<file path="config.mk">
export PLATFORM = asap7
export DESIGN_NAME = guess_level_seq
export DESIGN_NICKNAME = d
export VERILOG_FILES = /design/src/rtl/guess_level_seq.sv
export SDC_FILE = /design/constraint.sdc
export NUM_CORES = 1
export LEC_CHECK = 0
export BUFFER_PORTS_ARGS = -buffer_cell BUFx4_ASAP7_75t_R
export CORE_AREA = 1.5 1.5 9.6 7.8
export CORNER = TC
export CTS_CLUSTER_SIZE = 24
export DETAILED_ROUTE_END_ITERATION = 8
export DIE_AREA = 0 0 11.1 9.3
export GPL_ROUTABILITY_DRIVEN = 1
export HOLD_SLACK_MARGIN = 3.0
export PLACE_DENSITY = 0.77
export SLEW_MARGIN = 20
export SYNTH_ARGS = -nofsm -noshare
export SYNTH_HDL_FRONTEND = slang
export SYNTH_SLANG_ARGS = --single-unit
export TNS_END_PERCENT = 20
</file>
<file path="constraint.sdc">
# times in ps, capacitances in fF
create_clock -name clk -period 290 [get_ports clk]
set_clock_uncertainty 15 [all_clocks]
set_input_delay 58 -clock clk [delete_from_list [all_inputs] [get_ports clk]]
set_output_delay 58 -clock clk [all_outputs]
set_load 2 [all_outputs]
</file>
<file path="src/rtl/guess_level_seq.sv">
// Level sequencer for the switch-guessing game: arms a masked random target per level,
// judges switch guesses against it, and tracks tries, timeout and the win/lose outcome.
module guess_level_seq #(
    parameter int unsigned NUM_LEVELS  = 3,
    parameter int unsigned BASE_BITS   = 5,
    parameter int unsigned MAX_TRIES   = 3,
    parameter logic [31:0] TIMEOUT_CYC = 32'd0,
    parameter int unsigned SW_W        = BASE_BITS + NUM_LEVELS - 1
) (
    input  logic            clk,
    input  logic            rst,
    input  logic            en,
    input  logic            go,
    input  logic            start,
    input  logic [SW_W-1:0] sw,
    input  logic [SW_W-1:0] rand_in,
    input  logic            cd_done,
    output logic            rand_req,
    output logic            cd_start,
    output logic            beep_req,
    output logic [15:0]     led,
    output logic [3:0]      level,
    output logic [3:0]      tries_left,
    output logic [2:0]      status
);

    localparam logic [2:0] S_IDLE  = 3'd0;
    localparam logic [2:0] S_GREET = 3'd1;
    localparam logic [2:0] S_ARM   = 3'd2;
    localparam logic [2:0] S_PLAY  = 3'd3;
    localparam logic [2:0] S_JUDGE = 3'd4;
    localparam logic [2:0] S_MISS  = 3'd5;
    localparam logic [2:0] S_WIN   = 3'd6;
    localparam logic [2:0] S_LOSE  = 3'd7;

    localparam logic [3:0] TRIES_INIT = 4'(MAX_TRIES);
    localparam logic [3:0] LAST_LEVEL = 4'(NUM_LEVELS - 1);

    logic [2:0]      r_state;
    logic [3:0]      r_level;
    logic [3:0]      r_tries;
    logic [SW_W-1:0] r_target;
    logic [SW_W-1:0] r_guess;
    logic [31:0]     r_timer;
    logic            r_entry;

    logic [SW_W-1:0] w_mask;
    logic            w_hit;
    logic            w_last;
    logic            w_count_en;
    logic            w_timeout;

    always_comb begin
        w_mask = '0;
        for (int unsigned i = 0; i < SW_W; i++) begin
            w_mask[i] = (i < BASE_BITS + 32'(r_level));
        end
    end

    assign w_hit      = ((r_guess & w_mask) == r_target);
    assign w_last     = (r_level == LAST_LEVEL);
    assign w_count_en = cd_done && (TIMEOUT_CYC != 32'd0);
    // Timer holds the number of counting cycles already spent; the edge that would
    // make it reach TIMEOUT_CYC is the one that moves to MISS.
    assign w_timeout  = w_count_en && (r_timer == TIMEOUT_CYC - 32'd1);

    always_ff @(posedge clk) begin
        if (rst) begin
            r_state  <= S_IDLE;
            r_level  <= '0;
            r_tries  <= '0;
            r_target <= '0;
            r_guess  <= '0;
            r_timer  <= '0;
            r_entry  <= 1'b0;
        end else if (!en) begin
            r_state  <= S_IDLE;
            r_level  <= '0;
            r_tries  <= '0;
            r_target <= '0;
            r_timer  <= '0;
            r_entry  <= 1'b0;
        end else begin
            r_entry <= 1'b0;
            case (r_state)
                S_IDLE: r_state <= S_GREET;
                S_GREET: begin
                    if (go) begin
                        r_state <= S_ARM;
                        r_level <= '0;
                        r_tries <= TRIES_INIT;
                    end
                end
                S_ARM: begin
                    r_target <= rand_in & w_mask;
                    r_timer  <= '0;
                    r_state  <= S_PLAY;
                end
                S_PLAY: begin
                    if (go) begin
                        r_state <= S_ARM;
                        r_level <= '0;
                        r_tries <= TRIES_INIT;
                    end else if (start && cd_done) begin
                        r_guess <= sw;
                        r_state <= S_JUDGE;
                    end else if (w_timeout) begin
                        r_state <= S_MISS;
                    end else if (w_count_en) begin
                        r_timer <= r_timer + 32'd1;
                    end
                end
                S_JUDGE: begin
                    if (!w_hit) begin
                        r_state <= S_MISS;
                    end else if (w_last) begin
                        r_state <= S_WIN;
                        r_entry <= 1'b1;
                    end else begin
                        r_level <= r_level + 4'd1;
                        r_tries <= TRIES_INIT;
                        r_state <= S_ARM;
                    end
                end
                S_MISS: begin
                    r_tries <= r_tries - 4'd1;
                    if (r_tries == 4'd1) begin
                        r_state <= S_LOSE;
                        r_entry <= 1'b1;
                    end else begin
                        r_timer <= '0;
                        r_state <= S_PLAY;
                    end
                end
                S_WIN, S_LOSE: begin
                    if (go) begin
                        r_state <= S_ARM;
                        r_level <= '0;
                        r_tries <= TRIES_INIT;
                    end
                end
                default: r_state <= S_IDLE;
            endcase
        end
    end

    always_comb begin
        led = '0;
        if (r_state == S_WIN) begin
            led = '1;
        end else if (r_state >= S_ARM && r_state <= S_MISS) begin
            led = 16'(r_target);
        end
    end

    assign rand_req   = (r_state == S_ARM);
    assign cd_start   = (r_state == S_ARM);
    assign beep_req   = (r_state == S_MISS) ||
                        (((r_state == S_WIN) || (r_state == S_LOSE)) && r_entry);
    assign level      = r_level;
    assign tries_left = r_tries;
    assign status     = r_state;

endmodule

</file>
==> results of run 1 <==
[report_power, final]
| group | internal [mW] | total, mW | switching [mW] |
|---|---|---|---|
| registers | 0.107 | 0.108 | 0.00131 |
| logic | 0.0190 | 0.0349 | 0.0159 |
| clock network | 0.0123 | 0.0459 | 0.0336 |
| total | 0.138 | 0.189 | 0.0508 |
[worst reg2reg max path, stage delays in order (launching register included)]
cell      delay (ps)
DFFHQNx1          66
XNOR2x2           34
AND5x1            39
OA211x2           34
OA211x2           39
AND5x1            43
AO21x2            18
[worst paths after layout]
kind | end | depth (start not counted) | slack [ps]
max | led[3] | 5 | -26
min | r_guess[6]$_SDFFE_PP0P_ | 2 | 22
max reg2reg | level[2]$_SDFFE_PP0P_ | 6 | -8
min reg2reg | tries_left[1]$_SDFFE_PP0P_ | 1 | 51
[metrics by stage]
step | setup WS (ps) | hold WS (ps) | power (mW) | cells | area (sq um)
floorplan | -1.23 | 47.1 | 0.133 | 184 | 22.7
global placement | 3.42 | 51.3 | 0.146 | 286 | 30.0
detailed placement | -1.46 | 51.4 | 0.146 | 286 | 30.0
CTS | -25.3 | 22.4 | 0.189 | 295 | 31.1
global route | -32.3 | 19.7 | 0.193 | 296 | 31.1
finish | -26.5 | 22.4 | 0.189 | 296 | 31.1
[registers in the layout, indices dropped and copies added (netlist names)]
name and count:
r_entry 1, r_guess 7, status 3, level 4, r_target 7, tries_left 4
[timing repair]
item	in CTS	in global routing
pin swaps	4	2
resized for setup	15	0
setup buffers	5	1
setup endpoints to repair	21	25
[cells in the mapped netlist]
library cell,instances,share of area (%)
AND2x2,3,1.2
AND3x1,8,3.1
AND4x1,6,2.7
AND5x1,2,1.0
AO21x1,10,3.9
AO21x2,1,0.45
AO31x2,1,1.0
AO32x1,1,0.52
AO33x2,1,0.64
AOI211x1,1,0.77
AOI21x1,3,1.5
BUFx2,15,4.8
BUFx3,1,0.39
BUFx6f,1,0.64
DFFHQNx1,26,34
INVx1,21,4.1
INVx3,1,0.32
NAND2x1,17,6.6
NAND3x1,1,0.71
NOR2x1,7,2.7
NOR3x1,1,0.71
OA211x2,19,9.8
OA21x2,8,3.6
OAI21x1,8,4.1
OR2x2,1,0.39
OR3x1,9,3.5
OR4x1,1,0.45
OR5x1,1,0.52
XNOR2x2,9,6.4
[logic make-up (layout without fill, tap and decap cells)]
family                 Yosys count  count (layout)  share of synthesized area, %
AND/OR/NAND/NOR                 57              57                          23.5
buffers and inverters           39             107                          10.2
AO/OA/AOI/OAI                   53              53                          26.4
XOR/XNOR                         9               9                          6.38
flip-flops                      26              26                          33.5
[final cells by class]
type | count | area share, %
multi-input combinational | 119 | 41.1
clock inverter | 1 | 0.234
timing repair buffer | 81 | 26.2
clock buffer | 3 | 0.702
inverter | 22 | 3.32
tap | 44 | 4.12
sequential | 26 | 24.3
[layout by cell type, fill, tap and decap left out, types with 5 or more instances in the layout]
master    synthesis  routed
BUFx4             0      40
AO21x1           10      10
OA211x2          19      19
AND4x1            6       6
OR3x1             9       9
XNOR2x2           9       9
AND3x1            8       8
OA21x2            8       8
DFFHQNx1         26      26
OAI21x1           8       8
BUFx4f            0       7
NOR2x1            7       7
INVx1            21      18
BUFx6f            1       5
NAND2x1          17      16
BUFx3             1      29
[metal layers]
metal,track usage (%),vias up,wire [um]
M1,-,769,-
M2,14.7,1019,210
M3,9.50,153,205
M4,2.13,26,60
M5,2.10,0,23
M6,0,0,0
M7,0,-,0
==> flow_summary_export.csv, run 1 <==
group,metric,value,unit
global_route,grt_overflow,0,
clocking,clk_latency,52,ps
sta,rsz0062_at_grt,"yes",
yosys,seq_area_frac_synth,33.5,%
yosys,yosysWarnings,1,
worst_setup_path,critPathMaxFanout,7,
power,vdd_ir_drop_max,3.30,mV
cells_and_area,seq_area,7.58,sq um
worst_setup_path,r2r-start,"r_target[4]$_SDFFE_PP0P_",
die,rows,22,
drt,first_pass_iters,4,
clocking,htree_num_levels,1,
worst_hold_path,hp-start,"sw[6]",
worst_setup_path,start_kind,"flop",
die,core_area,47.8,sq um
worst_setup_path,crit_family,"buffers and inverters",
place,gp_congestion,0.516,
cells_and_area,multi_input_area,12.8,sq um
global_route,grt_pass1_wl,786,um
die,die_h,9.30,um
place,hpwl,404,um
drt,vias,1967,
cells_and_area,drive_gt1_share,52.8,%
drt,routed_via_density,6.65,
sta,setup_slack,-26.5,ps
yosys,ys_seq_elements,26,
sta,fin_crit_sh,109,%
die,pin_count,50,
worst_hold_path,hold_class,"input port to flop",
sta,setup_violations,21,
power,powerDensity,6070,mW/mm^2
yosys,synth_cell_types,29,
clocking,cts-root-buf,"BUFx2",
yosys,syn_area,22.6,sq um
global_route,grt_usage,5.79,%
die,die_w,11.1,um
worst_setup_path,cp_common_cell,"BUFx6f",
drt,antenna_left,0,
global_route,grt_pass1_vias,1689,
sta,tns,-395,ps
place,io_buffers,49,
drt,drcViolationCount,0,
drt,avgRoutedWirePerCell,1.69,um
cells_and_area,postLayoutCoreUtil,65.2,%
clocking,cts_tree,"built",
power,p_leak,37.6,nW
clocking,cts.sinks,26,
worst_setup_path,critPathLaunch,"status[1]$_SDFFE_PP0P_",
yosys,syn_nets,204,
yosys,syn_area_per_cell,0.123,sq um
clocking,hold_buffers,0,
cells_and_area,diodes,0,
sta,final_max_slew_viol_count,0,
flow_run,drv_cap,0,
global_route,grt_max_degree,19,
worst_setup_path,cp_num_buf_inv,3,
cells_and_area,nFillCells,241,
clocking,numCtsBuffers,3,
outcome,violations,"setup timing",
sta,period_needed,316,ps
sta,hold_viol_final,0,
cells_and_area,final_nets,273,
die,die-area,103,sq um
worst_setup_path,cp-end-kind,"primary output",
clocking,path_clk_slew,46,ps
outcome,outcome,"finished, violations left",
worst_setup_path,crit_required,217,ps
die,initial_core_util,47.3,%
worst_setup_path,critPathMaxStageDelay,65,ps
clocking,cts_buffer_depth,2,
worst_setup_path,path_class,"flop to primary output",
worst_setup_path,arrival,243,ps
worst_setup_path,cp_cell_sequence,"BUFx6f, OR3x1, BUFx6f, OAI21x1, BUFx4f",
yosys,synthCells,184,
drt,routed_wl,499,um
worst_setup_path,cpMaxStageDelayCell,"DFFHQNx1",
drt,drt_iter0_drc,28,
sta,slew-limit-headroom,80.7,%
cells_and_area,syn_to_final_growth,37.6,%
sta,fmax,3160,MHz
sta,max_slew.worst_pin.slew,61.7,ps
No activity file was read; power rests on OpenSTA's default activity.
==> inputs of run 2 (changes only) <==
ABC_AREA = 1   (was unset)
CORE_AREA = 1.5 1.5 9.9 8.1   (was 1.5 1.5 9.6 7.8)
DIE_AREA = 0 0 11.4 9.6   (was 0 0 11.1 9.3)
==> run 2 against run 1 <==
  * The run still ends with setup timing unresolved
  * First-iteration DRC count is 29% lower
  * Maximum frequency decreased by 2.3%
  * Critical path depth unchanged
  * Sequential share of layout area is 1.6 points lower
  * Critical endpoint is now led[6]
==> flow_summary_export.csv, run 2 <==
group,metric,value,unit
outcome,outcome,"finished, violations left",
outcome,violations,"setup timing",
global_route,grt_usage,6.06,%
clocking,hold_buffers,0,
place,gp_congestion,0.539,
die,pin_count,50,
clocking,cts.sinks,26,
yosys,synth-main-ff-cell,"DFFHQNx1",
sta,final_max_slew_viol_count,0,
cells_and_area,nFillCells,317,
cells_and_area,fin_area,33.6,sq um
clocking,cts-root-buf,"BUFx2",
place,place_area,31.5,sq um
worst_hold_path,hp-start,"rand_in[1]",
die,rows,24,
yosys,synth_top_area_share,30.1,%
power,powerDensity,5940,mW/mm^2
drt,routed_via_density,6.03,
sta,period_needed,324,ps
cells_and_area,postLayoutCoreUtil,61.9,%
clocking,cts_tree,"built",
sta,fin_crit_sh,112,%
sta,hold_viol_final,0,
worst_setup_path,critPathLaunch,"status[1]$_SDFFE_PP0P_",
drt,routed_wl,532,um
global_route,grt_max_degree,16,
yosys,syn_area_per_cell,0.118,sq um
drt,first_pass_iters,4,
yosys,ys_seq_elements,26,
clocking,path_clk_slew,48,ps
cells_and_area,diodes,0,
yosys,synthTopCellsByArea,"DFFHQNx1, AO21x1, XOR2x2, OA21x2, NOR2x1",
sta,setup_violations,20,
place,place_ws,5.57,ps
power,vdd_ir_drop_max,1.96,mV
drt,antenna_left,0,
drt,drt_iter0_drc,20,
global_route,grt_pass1_vias,1816,
drt,vias,1935,
yosys,yosysWarnings,1,
die,core_area,54.2,sq um
power,finalPower,0.199,mW
die,die_w,11.4,um
cells_and_area,drive_gt1_share,51.3,%
place,hpwl,420,um
clocking,clk_latency,53,ps
cells_and_area,syn_to_final_growth,33.4,%
sta,rsz0062_at_grt,"yes",
clocking,htree_num_levels,1,
drt,drcViolationCount,0,
global_route,grt_overflow,0,
worst_setup_path,crit_required,217,ps
cells_and_area,seq_area,7.63,sq um
yosys,syn_nets,234,
die,die_h,9.60,um
flow_run,drv_cap,0,
place,io_buffers,49,
yosys,async_flop_share,0,%
worst_hold_path,hold_class,"input port to flop",
yosys,syn_area,25.2,sq um
cells_and_area,largestRegisters,"r_guess x7, r_target x7",
drt,avgRoutedWirePerCell,1.66,um
yosys,yosysTopAreaCell,"DFFHQNx1",
sta,slew-limit-headroom,77.4,%
worst_setup_path,path_class,"flop to primary output",
yosys,synth_common_cells,"INVx1, DFFHQNx1, AO21x1",
cells_and_area,final_nets,294,
sta,timing.hold.ws,11.5,ps
worst_setup_path,r2r-start,"status[1]$_SDFFE_PP0P_",
sta,fmax,3090,MHz
sta,max_slew.worst_pin.slew,72.3,ps
worst_setup_path,start_kind,"flop",
yosys,synth_cell_types,28,
worst_setup_path,arrival,251,ps
yosys,yosysMostFrequentCell,"INVx1",
cells_and_area,layout_common_cells,"BUFx4, INVx1, DFFHQNx1, AO21x1, BUFx4f",
cells_and_area,multi_input_area,15.4,sq um
sta,setup_slack,-33.8,ps
worst_setup_path,critPathMaxFanout,7,
yosys,synthCells,214,
yosys,seq_area_frac_synth,30.1,%
die,die-area,109,sq um
worst_setup_path,cp-end-kind,"primary output",
cells_and_area,layout_commonest_cell,"BUFx4",
clocking,numCtsBuffers,3,
global_route,grt_pass1_wl,856,um
clocking,cts_buffer_depth,2,
die,initial_core_util,46.4,%
power,p_leak,39.9,nW
## run 2: cell types whose count changed after synthesis, sizes merged, moves of 6 or more
cell   change
OA211     -15
INV       +14
AND2      +13
XOR2      +10
AO21       +9
NOR2       +9
AOI21      +8
XNOR2      -8
AND4       -6
OA21       +6
OR3        -6
## run 2: what timing repair did
item                       CTS  global route
setup endpoints to repair   19            31
pin swaps                    7             7
gates cloned                 2             0
setup buffers                6             0
gates resized for setup     26            10
## run 2: worst paths after layout
check | end | slack (ps) | cells past startpoint
worst max-delay path | led[6] | -34 | 5
worst min-delay path | r_target[1]$_SDFFE_PP0P_ | 12 | 2
worst max register to register | r_entry$_SDFF_PP0_ | -1 | 7
worst min register to register | tries_left[3]$_SDFFE_PP0P_ | 58 | 3
## run 2: through the flow
step	TNS (ps)	cells
floorplan	0	214
global placement	0	309
detailed placement	0	309
CTS	-475	321
global route	-680	321
finish	-461	321
## run 2: cell type report
cell class                      count  share of cell area (%)
Tap cell                           48                    4.17
Inverter                           36                    5.38
Multi-Input combinational cell    140                    46.0
Clock inverter                      1                   0.217
Sequential cell                    26                    22.7
Clock buffer                        3                   0.651
Timing Repair Buffer               67                    20.9
## run 2: logic make-up (layout without fill, tap and decap cells)
family	count (synthesis)	after routing	synth area share [%]
AND/OR/NAND/NOR	65	67	25.4
flip-flops	26	26	30.1
XOR/XNOR	11	11	7.01
AO/OA/AOI/OAI	62	62	25.7
buffers and inverters	50	107	11.8
## run 2: routing by layer
metal  share of wire [%]  up-vias  GRT usage (%)  routed length, um
M1                     -      800              -                  -
M2                    42      997           14.4                224
M3                    44      109           11.0                234
M4                   9.0       29           1.75                 48
M5                   4.5        0           2.27                 24
M6                     0        0              0                  0
M7                     0        -              0                  0
## run 2: power breakdown
part / internal (mW) / leakage, nW / switching (mW)
Clock: 0.0123 / 0.281 / 0.0342
Combinational: 0.0216 / 33.7 / 0.0214
Sequential: 0.107 / 5.86 / 0.00243
Total: 0.141 / 39.9 / 0.0581
## run 2: worst max-delay path, cell delays in order (launching register included)
cell and delay, ps:
DFFHQNx2 85, INVx2 22, NOR2x2 14, OR2x6 30, AO21x1 26, BUFx4f 20
==> inputs of run 3 (changes only) <==
SKIP_LAST_GASP = 1   (was unset)
==> run 3 against run 2 <==
  * The flow still finishes with violations (setup timing)
  * Sequential share of layout area rose by 0.34 points
  * Sequential cell count did not move
  * Non-clock buffer count did not move
  * Worst hold slack improved by 0.40 ps
  * Critical path depth did not move
  * Clock power barely moved
==> flow_summary_export.csv, run 3 (synthesized netlist as in run 2, its figures left out) <==
group,metric,value,unit
worst_setup_path,cpMaxStageDelayCell,"DFFHQNx2",
worst_setup_path,critPathMaxStageDelay,84,ps
cells_and_area,diodes,0,
global_route,grt_max_degree,16,
clocking,numCtsBuffers,3,
power,p_sw,0.0574,mW
cells_and_area,final_nets,294,
cells_and_area,fin_cells,321,
global_route,grt_pass1_wl,857,um
die,pin_count,50,
drt,antenna_left,0,
power,powerDensity,6000,mW/mm^2
worst_setup_path,cp_num_buf_inv,2,
global_route,grt_pass1_vias,1818,
place,hpwl,420,um
outcome,outcome,"finished, violations left",
worst_setup_path,cp-end-kind,"primary output",
cells_and_area,multi_input_area,15.1,sq um
cells_and_area,layout_commonest_cell,"BUFx4",
die,rows,24,
drt,routed_via_density,5.94,
flow_run,drv_cap,0,
sta,max_slew.worst_pin.slew,71.8,ps
cells_and_area,nFillCells,322,
global_route,grt_usage,6.07,%
clocking,htree_num_levels,1,
worst_setup_path,path_class,"flop to primary output",
clocking,path_clk_slew,48,ps
sta,setup_slack,-33.0,ps
drt,drcViolationCount,0,
power,seqPwrFrac,55.3,%
cells_and_area,layout_common_cells,"BUFx4, INVx1, DFFHQNx1, AO21x1",
sta,setup_violations,23,
place,io_buffers,49,
worst_setup_path,critPathMaxFanout,7,
worst_setup_path,cp_cell_sequence,"INVx2, NOR2x2, OR2x6, AO21x1, BUFx4f",
clocking,cts_buffer_depth,2,
worst_setup_path,crit_required,217,ps
sta,final_max_slew_viol_count,0,
sta,fmax,3100,MHz
power,p_leak,38.5,nW
drt,first_pass_iters,4,
cells_and_area,largestRegisters,"r_guess x7, r_target x7",
clocking,cts-root-buf,"BUFx2",
worst_setup_path,start_kind,"flop",
place,place_area,31.5,sq um
power,p_comb_share,21.3,%
global_route,grt_overflow,0,
power,p_clk_share,23.4,%
place,gp_congestion,0.539,
worst_setup_path,crit_family,"flip-flops",
power,switching_share,29.0,%
cells_and_area,syn_to_final_growth,31.2,%
outcome,violations,"setup timing",
power,finalPower,0.198,mW
drt,routed_wl,525,um
clocking,clk_latency,53,ps
die,die_w,11.4,um
drt,avgRoutedWirePerCell,1.64,um
worst_setup_path,arrival,250,ps
cells_and_area,fin_area,33.0,sq um
power,vdd_ir_drop_max,1.95,mV
place,dpl.cell_count,309,
drt,vias,1906,
cells_and_area,postLayoutCoreUtil,60.9,%
die,initial_core_util,46.4,%
cells_and_area,drive_gt1_share,49.5,%
sta,period_needed,323,ps
sta,slew-limit-headroom,77.6,%
cells_and_area,seq_area,7.61,sq um
sta,rsz0062_at_grt,"yes",
clocking,cts_tree,"built",
power,intPower,0.141,mW
die,die-area,109,sq um
drt,drt_iter0_drc,19,
worst_hold_path,hold_class,"input port to flop",
clocking,cts.sinks,26,
clocking,hold_buffers,0,
sta,timing.hold.ws,11.9,ps
die,core_area,54.2,sq um
sta,hold_viol_final,0,
sta,fin_crit_sh,111,%
die,die_h,9.60,um
run 3: layout make-up:
class / count / area share, %
multi-input cells: 140 / 45.9
flip-flops and latches: 26 / 23.0
repair buffers: 67 / 20.6
inverters: 36 / 5.38
well taps: 48 / 4.24
clock buffers: 3 / 0.662
clock inverters: 1 / 0.221
run 3: power by group through the flow:
stage	clock network [mW]	registers [mW]	logic [mW]
2_1_floorplan	0	0.114	0.0266
3_3_place_gp	0	0.114	0.0396
3_5_place_dp	0	0.114	0.0398
4_1_cts	0.0472	0.110	0.0424
5_1_grt	0.0505	0.110	0.0440
6_report	0.0465	0.110	0.0423
run 3: what timing repair did:
item,4_1_cts,5_1_grt
endpoints found under the setup margin,19,30
resized for setup,15,1
pin swaps,7,4
setup buffers,6,0
gates cloned,2,0
run 3: final timing paths:
check	startpoint	slack, ps	depth (start not counted)	end
worst max-delay path	status[1]$_SDFFE_PP0P_	-33	5	led[6]
worst min-delay path	rand_in[1]	12	2	r_target[1]$_SDFFE_PP0P_
worst max register to register	status[1]$_SDFFE_PP0P_	-3	8	level[2]$_SDFFE_PP0P_
worst min register to register	tries_left[3]$_SDFFE_PP0P_	58	3	tries_left[3]$_SDFFE_PP0P_
run 3: stage by stage:
stage | setup WS, ps | setup TNS [ps]
4_1_cts | -35.5 | -560
6_report | -33.0 | -533
3_3_place_gp | 8.59 | 0
3_5_place_dp | 5.57 | 0
5_1_grt | -43.9 | -822
2_1_floorplan | 1.35 | 0
run 3: layer usage:
metal | track usage, % | vias up | routed length, um
M1 | - | 800 | -
M7 | 0 | - | 0
M6 | 0 | 0 | 0
M4 | 1.75 | 25 | 46
M2 | 14.5 | 982 | 228
M3 | 11.0 | 99 | 226
M5 | 2.27 | 0 | 23
run 3: worst reg2reg max path: cells and delay by family (launching register included):
family	cells	stage delay, ps
flip-flops	1	80
AND/OR/NAND/NOR	4	120
buffers and inverters	2	40
AO/OA/AOI/OAI	2	24
